`src/rtl/cla_pipe_addsub.sv`:
```
// Pipelined WIDTH-bit carry-lookahead add/sub built from 4-bit groups; the inter-slice carry is registered.
// Latency STAGES cycles, one op/cycle; a stage loads when it is empty or its successor advances.
// Stalls propagate back to in_ready. Optional CLA_PIPE_SAT_EN makes out_sum saturate on signed overflow.
module cla_pipe_addsub #(
    parameter int WIDTH  = 16,
    parameter int STAGES = 2
) (
    input  logic             clk,
    input  logic             rst_n,
    input  logic             in_valid,
    output logic             in_ready,
    input  logic [WIDTH-1:0] in_a,
    input  logic [WIDTH-1:0] in_b,
    input  logic             in_sub,
    input  logic             in_cin,
    output logic             out_valid,
    input  logic             out_ready,
    output logic [WIDTH-1:0] out_sum,
    output logic             out_cout,
    output logic             out_ovf,
    output logic             out_zero
);

    localparam int GROUPS = WIDTH / 4;
    localparam int GPS    = GROUPS / STAGES;

    // Returns {carry out, carry into bit 3, sum[3:0]}.
    function automatic logic [5:0] cla4(input logic [3:0] a, input logic [3:0] b, input logic ci);
        logic [3:0] p;
        logic [3:0] g;
        logic [4:0] c;
        p    = a | b;
        g    = a & b;
        c[0] = ci;
        c[1] = g[0] | (p[0] & ci);
        c[2] = g[1] | (p[1] & g[0]) | (p[1] & p[0] & ci);
        c[3] = g[2] | (p[2] & g[1]) | (p[2] & p[1] & g[0]) | (p[2] & p[1] & p[0] & ci);
        c[4] = g[3] | (p[3] & g[2]) | (p[3] & p[2] & g[1]) | (p[3] & p[2] & p[1] & g[0])
             | (p[3] & p[2] & p[1] & p[0] & ci);
        return {c[4], c[3], a ^ b ^ c[3:0]};
    endfunction

    logic [WIDTH-1:0]  a_q   [STAGES];
    logic [WIDTH-1:0]  b_q   [STAGES];
    logic [WIDTH-1:0]  sum_q [STAGES];
    logic [STAGES-1:0] c_q;
    logic [STAGES-1:0] v_q;
    logic              ovf_q;
    logic              zero_q;

    logic [WIDTH-1:0]  src_a [STAGES];
    logic [WIDTH-1:0]  src_b [STAGES];
    logic [WIDTH-1:0]  src_s [STAGES];
    logic [WIDTH-1:0]  nsum  [STAGES];
    logic [STAGES-1:0] src_c;
    logic [STAGES-1:0] src_v;
    logic [STAGES-1:0] nc;
    logic [STAGES-1:0] ncm;
    logic [STAGES-1:0] mv;
    logic [WIDTH-1:0]  fin_sum;
    logic              fin_ovf;

    // Stage 0 takes the ports (B pre-inverted for subtract); later stages take the previous registers.
    always_comb begin
        src_a[0] = in_a;
        src_b[0] = in_sub ? ~in_b : in_b;
        src_s[0] = '0;
        src_c[0] = in_sub | in_cin;
        src_v[0] = in_valid;
        for (int s = 1; s < STAGES; s++) begin
            src_a[s] = a_q[s-1];
            src_b[s] = b_q[s-1];
            src_s[s] = sum_q[s-1];
            src_c[s] = c_q[s-1];
            src_v[s] = v_q[s-1];
        end
    end

    always_comb begin : slice_logic
        logic       c;
        logic [5:0] r;
        int         base;
        c    = 1'b0;
        r    = '0;
        base = 0;
        for (int s = 0; s < STAGES; s++) begin
            c        = src_c[s];
            nsum[s]  = src_s[s];
            ncm[s]   = 1'b0;
            for (int g = 0; g < GPS; g++) begin
                base                = 4 * (s * GPS + g);
                r                   = cla4(src_a[s][base+:4], src_b[s][base+:4], c);
                nsum[s][base+:4]    = r[3:0];
                ncm[s]              = r[4];
                c                   = r[5];
            end
            nc[s] = c;
        end
    end

    always_comb begin
        fin_ovf = nc[STAGES-1] ^ ncm[STAGES-1];
        fin_sum = nsum[STAGES-1];
`ifdef CLA_PIPE_SAT_EN
        if (fin_ovf) begin
            fin_sum = src_a[STAGES-1][WIDTH-1] ? {1'b1, {(WIDTH-1){1'b0}}}
                                               : {1'b0, {(WIDTH-1){1'b1}}};
        end
`endif
    end

    // Advance chain runs back from the output so bubbles collapse.
    always_comb begin
        mv[STAGES-1] = out_ready | ~v_q[STAGES-1];
        for (int s = STAGES - 2; s >= 0; s--) begin
            mv[s] = ~v_q[s] | mv[s+1];
        end
    end

    always_ff @(posedge clk) begin
        if (!rst_n) begin
            for (int s = 0; s < STAGES; s++) begin
                a_q[s]   <= '0;
                b_q[s]   <= '0;
                sum_q[s] <= '0;
            end
            c_q    <= '0;
            v_q    <= '0;
            ovf_q  <= 1'b0;
            zero_q <= 1'b0;
        end else begin
            for (int s = 0; s < STAGES; s++) begin
                if (mv[s]) begin
                    v_q[s]   <= src_v[s];
                    a_q[s]   <= src_a[s];
                    b_q[s]   <= src_b[s];
                    c_q[s]   <= nc[s];
                    sum_q[s] <= (s == STAGES - 1) ? fin_sum : nsum[s];
                end
            end
            if (mv[STAGES-1]) begin
                ovf_q  <= fin_ovf;
                zero_q <= ~|fin_sum;
            end
        end
    end

    assign in_ready  = mv[0];
    assign out_valid = v_q[STAGES-1];
    assign out_sum   = sum_q[STAGES-1];
    assign out_cout  = c_q[STAGES-1];
    assign out_ovf   = ovf_q;
    assign out_zero  = zero_q;

endmodule

```
`config.mk`:
```
export PLATFORM = ihp-sg13g2
export DESIGN_NAME = cla_pipe_addsub
export DESIGN_NICKNAME = d
export VERILOG_FILES = /design/src/rtl/cla_pipe_addsub.sv
export SDC_FILE = /design/constraint.sdc
export NUM_CORES = 1
export LEC_CHECK = 0
export ABC_AREA = 1
export BUFFER_PORTS_ARGS = -buffer_cell sg13g2_buf_4
export CAP_MARGIN = 25
export CORE_MARGIN = 20
export CORE_UTILIZATION = 55
export DETAILED_ROUTE_END_ITERATION = 6
export PLACE_DENSITY = 0.81
export SYNTH_ARGS = -nofsm -noshare
export SYNTH_HDL_FRONTEND = slang
export SYNTH_SLANG_ARGS = --single-unit
```
`constraint.sdc`:
```
create_clock -name clk -period 1.8 [get_ports clk]
set_input_delay 0.54 -clock clk [delete_from_list [all_inputs] [get_ports clk]]
set_output_delay 0.54 -clock clk [all_outputs]
set_load 0.005 [all_outputs]
```
==> results.json, run 1 <==
{
  "status": "finished, final reports clean",
  "worst_pin_slew_ns": 0.245,
  "area_delta_synth_final_pct": 28.8,
  "hold_class": "reg -> reg",
  "cp-start-kind": "primary input",
  "vias": 2122,
  "placed_area_sq_um": 5810,
  "num_antenna_cells": 0,
  "cp_cell_sequence": "buf_4 -> inv_4 -> nand2_2 -> nand3_1 -> nand2_1 -> nand3_1 -> nand3_1 -> nand3_1 -> nand3_1 -> nand2_2 -> nand2_2 -> nand3_1 -> nand3_1 -> nand3_1 -> nand2_1",
  "hold_buffers": 0,
  "core_sq_um": 7930,
  "grt_pass1_vias": 2228,
  "grt_usage": 0.0666,
  "switching_share": 0.185,
  "yosysTopAreaCell": "dfrbpq_1",
  "drv_fanout": 0,
  "syn_inst": 321,
  "initial_core_util": 0.583,
  "drcViolationCount": 0,
  "cts_tree": "done",
  "drtPass1Iterations": 4,
  "io_pins": 59,
  "pwr-share-seq": 0.676,
  "dp.final_hpwl_microns": 6800,
  "max_stage_delay_ns": 0.13,
  "ys_top_cells_by_area": "dfrbpq_1, nand2_1, o21ai_1",
  "drt-initial-drc-count": 73,
  "max-vdd-ir-drop_uv": 4020,
  "powerDensity_nw_per_um2": 379,
  "cts_setup_buffers": 0,
  "endpoint_kind": "flip-flop",
  "cts-root-buf": "buf_4",
  "clkPwrFrac": 0.180,
  "finalMaxSlewViolations": 0,
  "wirelength_microns": 8060,
  "die_w_microns": 132,
  "clk_pin_slew_ns": 0.04,
  "fin_area_sq_um": 5950,
  "grt_pass1_wl_microns": 13000,
  "synth_area_per_cell_sq_um": 14.4,
  "fin_util": 0.750,
  "antenna_found_initial": 0,
  "grt_overflow": 0,
  "crit_arrival_ns": 1.66,
  "period_minus_slack_ns": 1.54,
  "io_buffers": 58,
  "cts_resized": 0,
  "clk_latency_ns": 0.23,
  "vias_per_cell": 4.79,
  "finalSetupTns_ns": 0,
  "wl_per_cell_microns": 18.2,
  "htreeDepth": 3,
  "cp_max_fo": 8,
  "cts_max_path_buffers": 2,
  "fmax_mhz": 648,
  "syn-cell-area_sq_um": 4620,
  "finalNetCount": 481,
  "seq_area_frac_synth": 0.488,
  "yosys_warnings": 1,
  "fp-row-count": 23,
  "yosysUniqueCellTypes": 29,
  "die_area_sq_um": 17300,
  "p_int_mw": 1.84,
  "timing.critical_path.required_ns": 1.92,
  "switchingPower_uw": 417,
  "drive_gt1_frac": 0.181,
  "drtAntennaViolNets": 0,
  "crit_slowest_cell": "nand3_1",
  "gp_congestion": 0.524,
  "synth_flop_cell": "dfrbpq_1",
  "ys_seq_elements": 46,
  "final_hold_viol_count": 0,
  "die_y_microns": 132,
  "rsz0062_at_grt": "no",
  "fin_worst_skew_ns": 0.00470,
  "cap_violations": 0,
  "clock_sinks": 46,
  "tap_cells": 0,
  "setup_violations": 0,
  "cpMostUsedCell": "nand3_1",
  "slew_headroom": 0.902,
  "critical_path_class": "in -> reg",
  "yosysTopAreaCellShare": 0.488,
  "numCtsBuffers": 9,
  "grt_start_max_net_pins": 9,
  "period_share": 0.857,
  "p_leak_nw": 159,
  "combPwrFrac": 0.144
}
layout make-up:
type | count | area (sq um)
sequential | 46 | 2250
clock buffer | 9 | 131
timing repair buffer | 72 | 943
inverter | 45 | 252
clock inverter | 2 | 10.9
multi-input combinational | 223 | 2020
tie | 46 | 334
fill | 387 | 1980
synth_stat cells (all sizes together) (3+ instances only):
| library cell | count |
|---|---|
| nand2 | 87 |
| dfrbpq | 46 |
| inv | 45 |
| o21ai | 45 |
| nor2 | 18 |
| nand3 | 16 |
| xnor2 | 16 |
| nand2b | 9 |
| xor2 | 8 |
| a21oi | 7 |
| buf | 6 |
| nor2b | 3 |
| or2 | 3 |
registers in the layout, summed over array words and instances, names as in the netlist:
register and count:
b_q 8, a_q 8, out_ovf 1, out_zero 1, sum_q 24, v_q 2, c_q 2
power groups by stage:
stage                     logic, mW  registers (mW)  clock network [mW]
after detailed placement      0.324            1.54                   0
after global routing          0.366            1.53               0.444
final                         0.324            1.52               0.407
after CTS                     0.325            1.53               0.411
after floorplan               0.194            1.53                   0
after global placement        0.316            1.54                   0
worst paths after layout:
path | startpoint | end | slack [ns] | cells after the start
hold reg to reg | out_ovf$_SDFFE_PN0P_ | out_ovf$_SDFFE_PN0P_ | 0.29 | 2
setup / recovery | in_sub | sum_q[0][7]$_SDFFCE_PN0P_ | 0.26 | 15
setup reg to reg | a_q[0][8]$_SDFFCE_PN0P_ | out_zero$_SDFFE_PN0P_ | 0.39 | 15
hold / removal | out_ovf$_SDFFE_PN0P_ | out_ovf$_SDFFE_PN0P_ | 0.29 | 2
worst max-delay path, delay by kind of cell:
family	cells	cell delay [ns]
buffers and inverters	2	0.13
and+or+nand+nor	13	1.00
layer usage:
metal | up-vias | routed length, microns | GRT usage
Metal4 | 0 | 68 | 0
Metal5 | - | 0 | 0
Metal1 | 1243 | - | -
Metal3 | 15 | 3630 | 0.106
Metal2 | 864 | 4360 | 0.168
per-stage QoR:
step | total power, mW | hold slack [ns] | cells | worst slack, ns
floorplan | 1.73 | 0.276 | 366 | 0.241
global placement | 1.85 | 0.283 | 432 | 0.118
detailed placement | 1.87 | 0.286 | 432 | 0.0465
CTS | 2.26 | 0.300 | 443 | 0.263
global route | 2.34 | 0.317 | 443 | 0.0740
finish | 2.26 | 0.295 | 443 | 0.257
layout by cell type, fill, tap and decap left out, drive strengths merged, types with 2 or more instances in the layout:
cell type	n
or2	3
xor2	8
nand2	87
and2	2
nor3	2
nor2	18
dfrbpq	46
nand4	2
nand3	16
tiehi	46
xnor2	16
nor4	2
inv	47
nand2b	9
o21ai	45
a21oi	7
nor2b	3
buf	81
logic make-up (layout without fill, tap and decap cells):
kind of cell / count (synthesis) / count (layout) / synth area share
compound gates: 54 / 54 / 0.108
xor+xnor: 24 / 24 / 0.0754
buf+inv: 51 / 128 / 0.0727
flops: 46 / 46 / 0.488
other cells: 1 / 46 / 0.00157
simple gates: 145 / 145 / 0.254
No activity file was read; power rests on OpenSTA's default activity.
==> inputs of run 2 (changes only) <==
--- a/config.mk
+++ b/config.mk
@@ -6,11 +6,11 @@
 export NUM_CORES = 1
 export LEC_CHECK = 0
 export ABC_AREA = 1
-export BUFFER_PORTS_ARGS = -buffer_cell sg13g2_buf_4
 export CAP_MARGIN = 25
 export CORE_MARGIN = 20
-export CORE_UTILIZATION = 55
+export CORE_UTILIZATION = 62
 export DETAILED_ROUTE_END_ITERATION = 6
+export DONT_BUFFER_PORTS = 1
 export PLACE_DENSITY = 0.81
 export SYNTH_ARGS = -nofsm -noshare
 export SYNTH_HDL_FRONTEND = slang
==> run 2 against run 1 <==
Hold slack improved by 0.014 ns; utilization fell by 3.9 points; clock skew barely moved; sequential power barely moved; total power fell by 4.9%; register-to-register slack barely moved; highest routed layer unchanged.
==> results.json, run 2 (synthesis gave the netlist of run 1 again) <==
{
  "status": "finished, final reports clean",
  "critical_path_class": "in -> reg",
  "io_buffers": 0,
  "p_leak_nw": 148,
  "reg2regPathDepth": 15,
  "hold_class": "reg -> reg",
  "tap_cells": 0,
  "dp_cells": 371,
  "top_layer": "Metal4",
  "reg_top3": "sum_q: 24 flops, a_q: 8 flops, b_q: 8 flops",
  "wirelength_microns": 7540,
  "dr_wl_metal4_microns": 66,
  "timing.critical_path.required_ns": 1.91,
  "die_w_microns": 126,
  "fin_util": 0.712,
  "cp-start-kind": "primary input",
  "endpoint_kind": "flip-flop",
  "cp_max_fo": 4,
  "period_share": 0.810,
  "fin_worst_skew_ns": 0.00457,
  "top_register": "sum_q",
  "dp.final_hpwl_microns": 6320,
  "powerDensity_nw_per_um2": 422,
  "clk_pin_slew_ns": 0.04,
  "grt_pass1_wl_microns": 11800,
  "die_y_microns": 126,
  "period_minus_slack_ns": 1.46,
  "vias_per_cell": 5.03,
  "numCtsBuffers": 9,
  "critPathTopFamily": "simple AND/OR/NAND/NOR gates",
  "max_stage_delay_ns": 0.12,
  "fmax_mhz": 686,
  "grt_start_max_net_pins": 19,
  "clk_latency_ns": 0.23,
  "max-vdd-ir-drop_uv": 3800,
  "final_hold_viol_count": 0,
  "io_pins": 59,
  "drt-initial-drc-count": 66,
  "vias": 1920,
  "cts_max_path_buffers": 2,
  "grt_pass1_vias": 2037,
  "htreeDepth": 3,
  "crit_buf_inv": 1,
  "finalNetCount": 420,
  "cts_tree": "done",
  "metal3_length_microns": 3530,
  "area_delta_synth_final_pct": 10.1,
  "worst_pin_slew_ns": 0.189,
  "drcViolationCount": 0,
  "drtPass1Iterations": 4,
  "cap_violations": 0,
  "crit_arrival_ns": 1.57,
  "crit_slowest_cell": "nand3_1",
  "fp-row-count": 22,
  "drv_fanout": 0,
  "cpMostUsedCell": "nand3_1",
  "finalSetupTns_ns": 0,
  "drtAntennaViolNets": 0,
  "hold_depth": 2,
  "drive_gt1_frac": 0.0576,
  "grt_usage": 0.0672,
  "placed_area_sq_um": 4940,
  "cts_resized": 0,
  "power_mw": 2.15,
  "final_cell_mix": "nand2_1, dfrbpq_1, tiehi, inv_1, o21ai_1",
  "wl_per_cell_microns": 19.7,
  "grt_overflow": 0,
  "instances_no_fill": 382,
  "die_area_sq_um": 16000,
  "core_sq_um": 7150,
  "cts-root-buf": "buf_4",
  "slew_headroom": 0.924,
  "setup_violations": 0,
  "antenna_found_initial": 0,
  "fin_area_sq_um": 5080,
  "initial_core_util": 0.647,
  "gp_congestion": 0.521,
  "cp.depth": 14,
  "rsz0062_at_grt": "no",
  "wl_metal2_microns": 3950,
  "num_antenna_cells": 0,
  "cts_setup_buffers": 0,
  "nFillCells": 367,
  "hold_buffers": 0,
  "clock_sinks": 46,
  "largest_register_ffs": 24,
  "cp_cell_sequence": "inv_1 -> nand2_2 -> nand3_1 -> nand2_1 -> nand3_1 -> nand3_1 -> nand3_1 -> nand3_1 -> nand2_2 -> nand2_2 -> nand3_1 -> nand3_1 -> nand3_1 -> nand2_1",
  "final_common_cell": "nand2_1",
  "finalMaxSlewViolations": 0
}
==> run 2: path summary, 6_finish.rpt <==
check / slack (ns) / from / to
max: 0.34 / in_b[0] / sum_q[0][7]$_SDFFCE_PN0P_
max reg2reg: 0.38 / a_q[0][8]$_SDFFCE_PN0P_ / out_zero$_SDFFE_PN0P_
min: 0.31 / out_zero$_SDFFE_PN0P_ / out_zero$_SDFFE_PN0P_
min reg2reg: 0.31 / out_zero$_SDFFE_PN0P_ / out_zero$_SDFFE_PN0P_
==> run 2: worst reg2reg max path, stage by stage, from the launching register on <==
cell and delay (ns):
dfrbpq_1 0.22, nor2_2 0.09, a21oi_2 0.06, o21ai_1 0.14, a21oi_1 0.13, nand2_1 0.05
nand2_1 0.08, nand2_1 0.06, nand2_2 0.06, nand2b_2 0.04, nand3_1 0.11, nand2_2 0.07
nand2_1 0.07, nand2_1 0.05, nand2_1 0.05, nand2_1 0.03
==> run 2: power breakdown <==
| group | internal [mW] | switching, mW |
|---|---|---|
| Combinational | 0.0915 | 0.134 |
| Clock | 0.187 | 0.205 |
| Sequential | 1.49 | 0.0395 |
==> run 2: final cells by class <==
cell class / count / area (sq um) / share of cell area
Tie cell: 46 / 334 / 0.0657
Sequential cell: 46 / 2250 / 0.443
Clock inverter: 2 / 10.9 / 0.00214
Timing Repair Buffer: 11 / 79.8 / 0.0157
Clock buffer: 9 / 131 / 0.0257
Multi-Input combinational cell: 223 / 2020 / 0.398
Inverter: 45 / 252 / 0.0496
==> run 2: through the flow <==
stage | setup WS, ns | hold slack (ns)
after floorplan | 0.241 | 0.276
after global placement | 0.223 | 0.289
after detailed placement | 0.133 | 0.292
after CTS | 0.370 | 0.307
after global routing | 0.198 | 0.318
final | 0.342 | 0.308
==> run 2: per-layer routing <==
layer / global-route usage / vias up
Metal1: - / 1121
Metal2: 0.164 / 785
Metal3: 0.111 / 14
Metal4: 0 / 0
Metal5: 0 / -
==> inputs of run 3 (changes only) <==
--- a/config.mk
+++ b/config.mk
@@ -8,10 +8,10 @@
 export ABC_AREA = 1
 export CAP_MARGIN = 25
 export CORE_MARGIN = 20
-export CORE_UTILIZATION = 62
+export CORE_UTILIZATION = 56
 export DETAILED_ROUTE_END_ITERATION = 6
 export DONT_BUFFER_PORTS = 1
-export PLACE_DENSITY = 0.81
+export PLACE_DENSITY = 0.77
 export SYNTH_ARGS = -nofsm -noshare
 export SYNTH_HDL_FRONTEND = slang
 export SYNTH_SLANG_ARGS = --single-unit
==> constraint.sdc (replaced) <==
create_clock -name clk -period 1.3 [get_ports clk]
set_input_delay 0.39 -clock clk [delete_from_list [all_inputs] [get_ports clk]]
set_output_delay 0.39 -clock clk [all_outputs]
set_load 0.005 [all_outputs]
==> run 3 against run 2 <==
First-iteration DRC count is 20% higher; clock power is 40% higher; non-clock buffer count is 29 higher; die area is 7.3% higher; critical path type is now reg -> reg; largest power group unchanged; highest routed layer unchanged.
==> results.json, run 3 (synthesis gave the netlist of run 1 again) <==
{
  "max_stage_delay_ns": 0.20,
  "clk_pin_slew_ns": 0.05,
  "largest_register_ffs": 24,
  "grt_start_max_net_pins": 19,
  "hold_class": "in -> reg",
  "nFillCells": 404,
  "fmax_mhz": 775,
  "slew_headroom": 0.931,
  "status": "finished, final reports clean",
  "grt_overflow": 0,
  "powerDensity_nw_per_um2": 564,
  "antenna_found_initial": 0,
  "endpoint_kind": "flip-flop",
  "fin_worst_skew_ns": 0.00645,
  "period_minus_slack_ns": 1.29,
  "cts_max_path_buffers": 2,
  "vias": 2006,
  "p_leak_nw": 177,
  "finalNetCount": 449,
  "die_area_sq_um": 17100,
  "power_mw": 3.02,
  "fp-row-count": 23,
  "worst_pin_slew_ns": 0.174,
  "setup_violations": 0,
  "gp_congestion": 0.523,
  "timing.critical_path.required_ns": 1.41,
  "finalMaxSlewViolations": 0,
  "initial_core_util": 0.589,
  "wirelength_microns": 7750,
  "reg_top3": "sum_q: 24 flops, a_q: 8 flops, b_q: 8 flops",
  "clk_latency_ns": 0.23,
  "tap_cells": 0,
  "final_hold_viol_count": 0,
  "drcViolationCount": 0,
  "die_y_microns": 131,
  "die_w_microns": 131,
  "drive_gt1_frac": 0.0925,
  "drtAntennaViolNets": 0,
  "crit_slowest_cell": "dfrbpq_2",
  "io_pins": 59,
  "numCtsBuffers": 9,
  "core_sq_um": 7850,
  "grt_pass1_wl_microns": 12300,
  "final_common_cell": "nand2_1",
  "crit_arrival_ns": 1.40,
  "critical_path_class": "reg -> reg",
  "cp-start-kind": "flip-flop",
  "cts-root-buf": "buf_4",
  "cp_cell_sequence": "nor2_2 -> a21oi_2 -> o21ai_1 -> a21oi_1 -> nand2_1 -> nand2_2 -> nand2_2 -> nand2_2 -> nand2b_2 -> nand3_1 -> nand2_2 -> nand2_2 -> nand2_1 -> nand2_2 -> nand2_1",
  "drtPass1Iterations": 4,
  "grt_pass1_vias": 2128,
  "top_register": "sum_q",
  "num_antenna_cells": 0,
  "io_buffers": 0,
  "area_delta_synth_final_pct": 16.1,
  "final_cell_mix": "nand2_1, tiehi, o21ai_1, inv_1, dfrbpq_1",
  "drv_fanout": 0,
  "cts_tree": "done",
  "grt_usage": 0.0641,
  "hold_slack_ns": 0.257,
  "cap_violations": 0,
  "max-vdd-ir-drop_uv": 6670,
  "dp.final_hpwl_microns": 6420,
  "period_share": 0.992,
  "drt-initial-drc-count": 79,
  "cp_max_fo": 3,
  "rsz0062_at_grt": "yes",
  "vias_per_cell": 4.88,
  "htreeDepth": 3,
  "clock_sinks": 46,
  "cpMostUsedCell": "nand2_2",
  "wl_per_cell_microns": 18.9
}
run 3: power breakdown:
group / switching (mW) / internal, mW
logic: 0.202 / 0.157
registers: 0.0547 / 2.06
clock network: 0.290 / 0.259
total: 0.546 / 2.48
run 3: timing repair:
item,in CTS,in global routing
setup endpoints to repair,3,8
setup buffers,0,4
resized for setup,4,8
pin swaps,2,11
hold buffers,0,0
run 3: critical path: cells and delay by family (launching register included):
family	cells	cell delay, ns
simple gates	12	0.70
compound gates	3	0.26
flops	1	0.20
run 3: per-stage QoR:
stage | setup TNS [ns] | utilization | instances | instance area [sq um] | setup WS, ns
finish | 0 | 0.684 | 411 | 5370 | 0.00988
global route | -0.366 | 0.684 | 411 | 5370 | -0.0948
CTS | 0 | 0.676 | 407 | 5310 | 0.00215
detailed placement | -0.449 | 0.657 | 396 | 5150 | -0.124
global placement | -0.160 | 0.657 | 396 | 5150 | -0.0557
floorplan | -0.398 | - | 366 | 4950 | -0.109
run 3: layer usage:
| layer | wire length (microns) | up-vias | track usage |
|---|---|---|---|
| Metal3 | 3630 | 16 | 0.111 |
| Metal4 | 134 | 0 | 0 |
| Metal5 | 0 | - | 0 |
| Metal2 | 3980 | 813 | 0.150 |
| Metal1 | - | 1177 | - |
run 3: final cells by class:
cell class | instances | area (sq um) | area share
inverter | 45 | 254 | 0.0473
clock inverter | 2 | 10.9 | 0.00203
tie | 46 | 334 | 0.0622
sequential | 46 | 2260 | 0.421
clock buffer | 9 | 131 | 0.0243
multi-input combinational | 223 | 2060 | 0.385
timing repair buffer | 40 | 316 | 0.0588
run 3: final timing paths:
| kind | startpoint | end | slack (ns) | depth (start not counted) |
|---|---|---|---|---|
| worst max-delay path | b_q[0][8]$_SDFFCE_PN0P_ | out_zero$_SDFFE_PN0P_ | 0.01 | 15 |
| worst min-delay path | in_a[8] | a_q[0][8]$_SDFFCE_PN0P_ | 0.26 | 2 |
| worst max register to register | b_q[0][8]$_SDFFCE_PN0P_ | out_zero$_SDFFE_PN0P_ | 0.01 | 15 |
| worst min register to register | b_q[0][13]$_SDFFCE_PN0P_ | b_q[0][13]$_SDFFCE_PN0P_ | 0.30 | 2 |
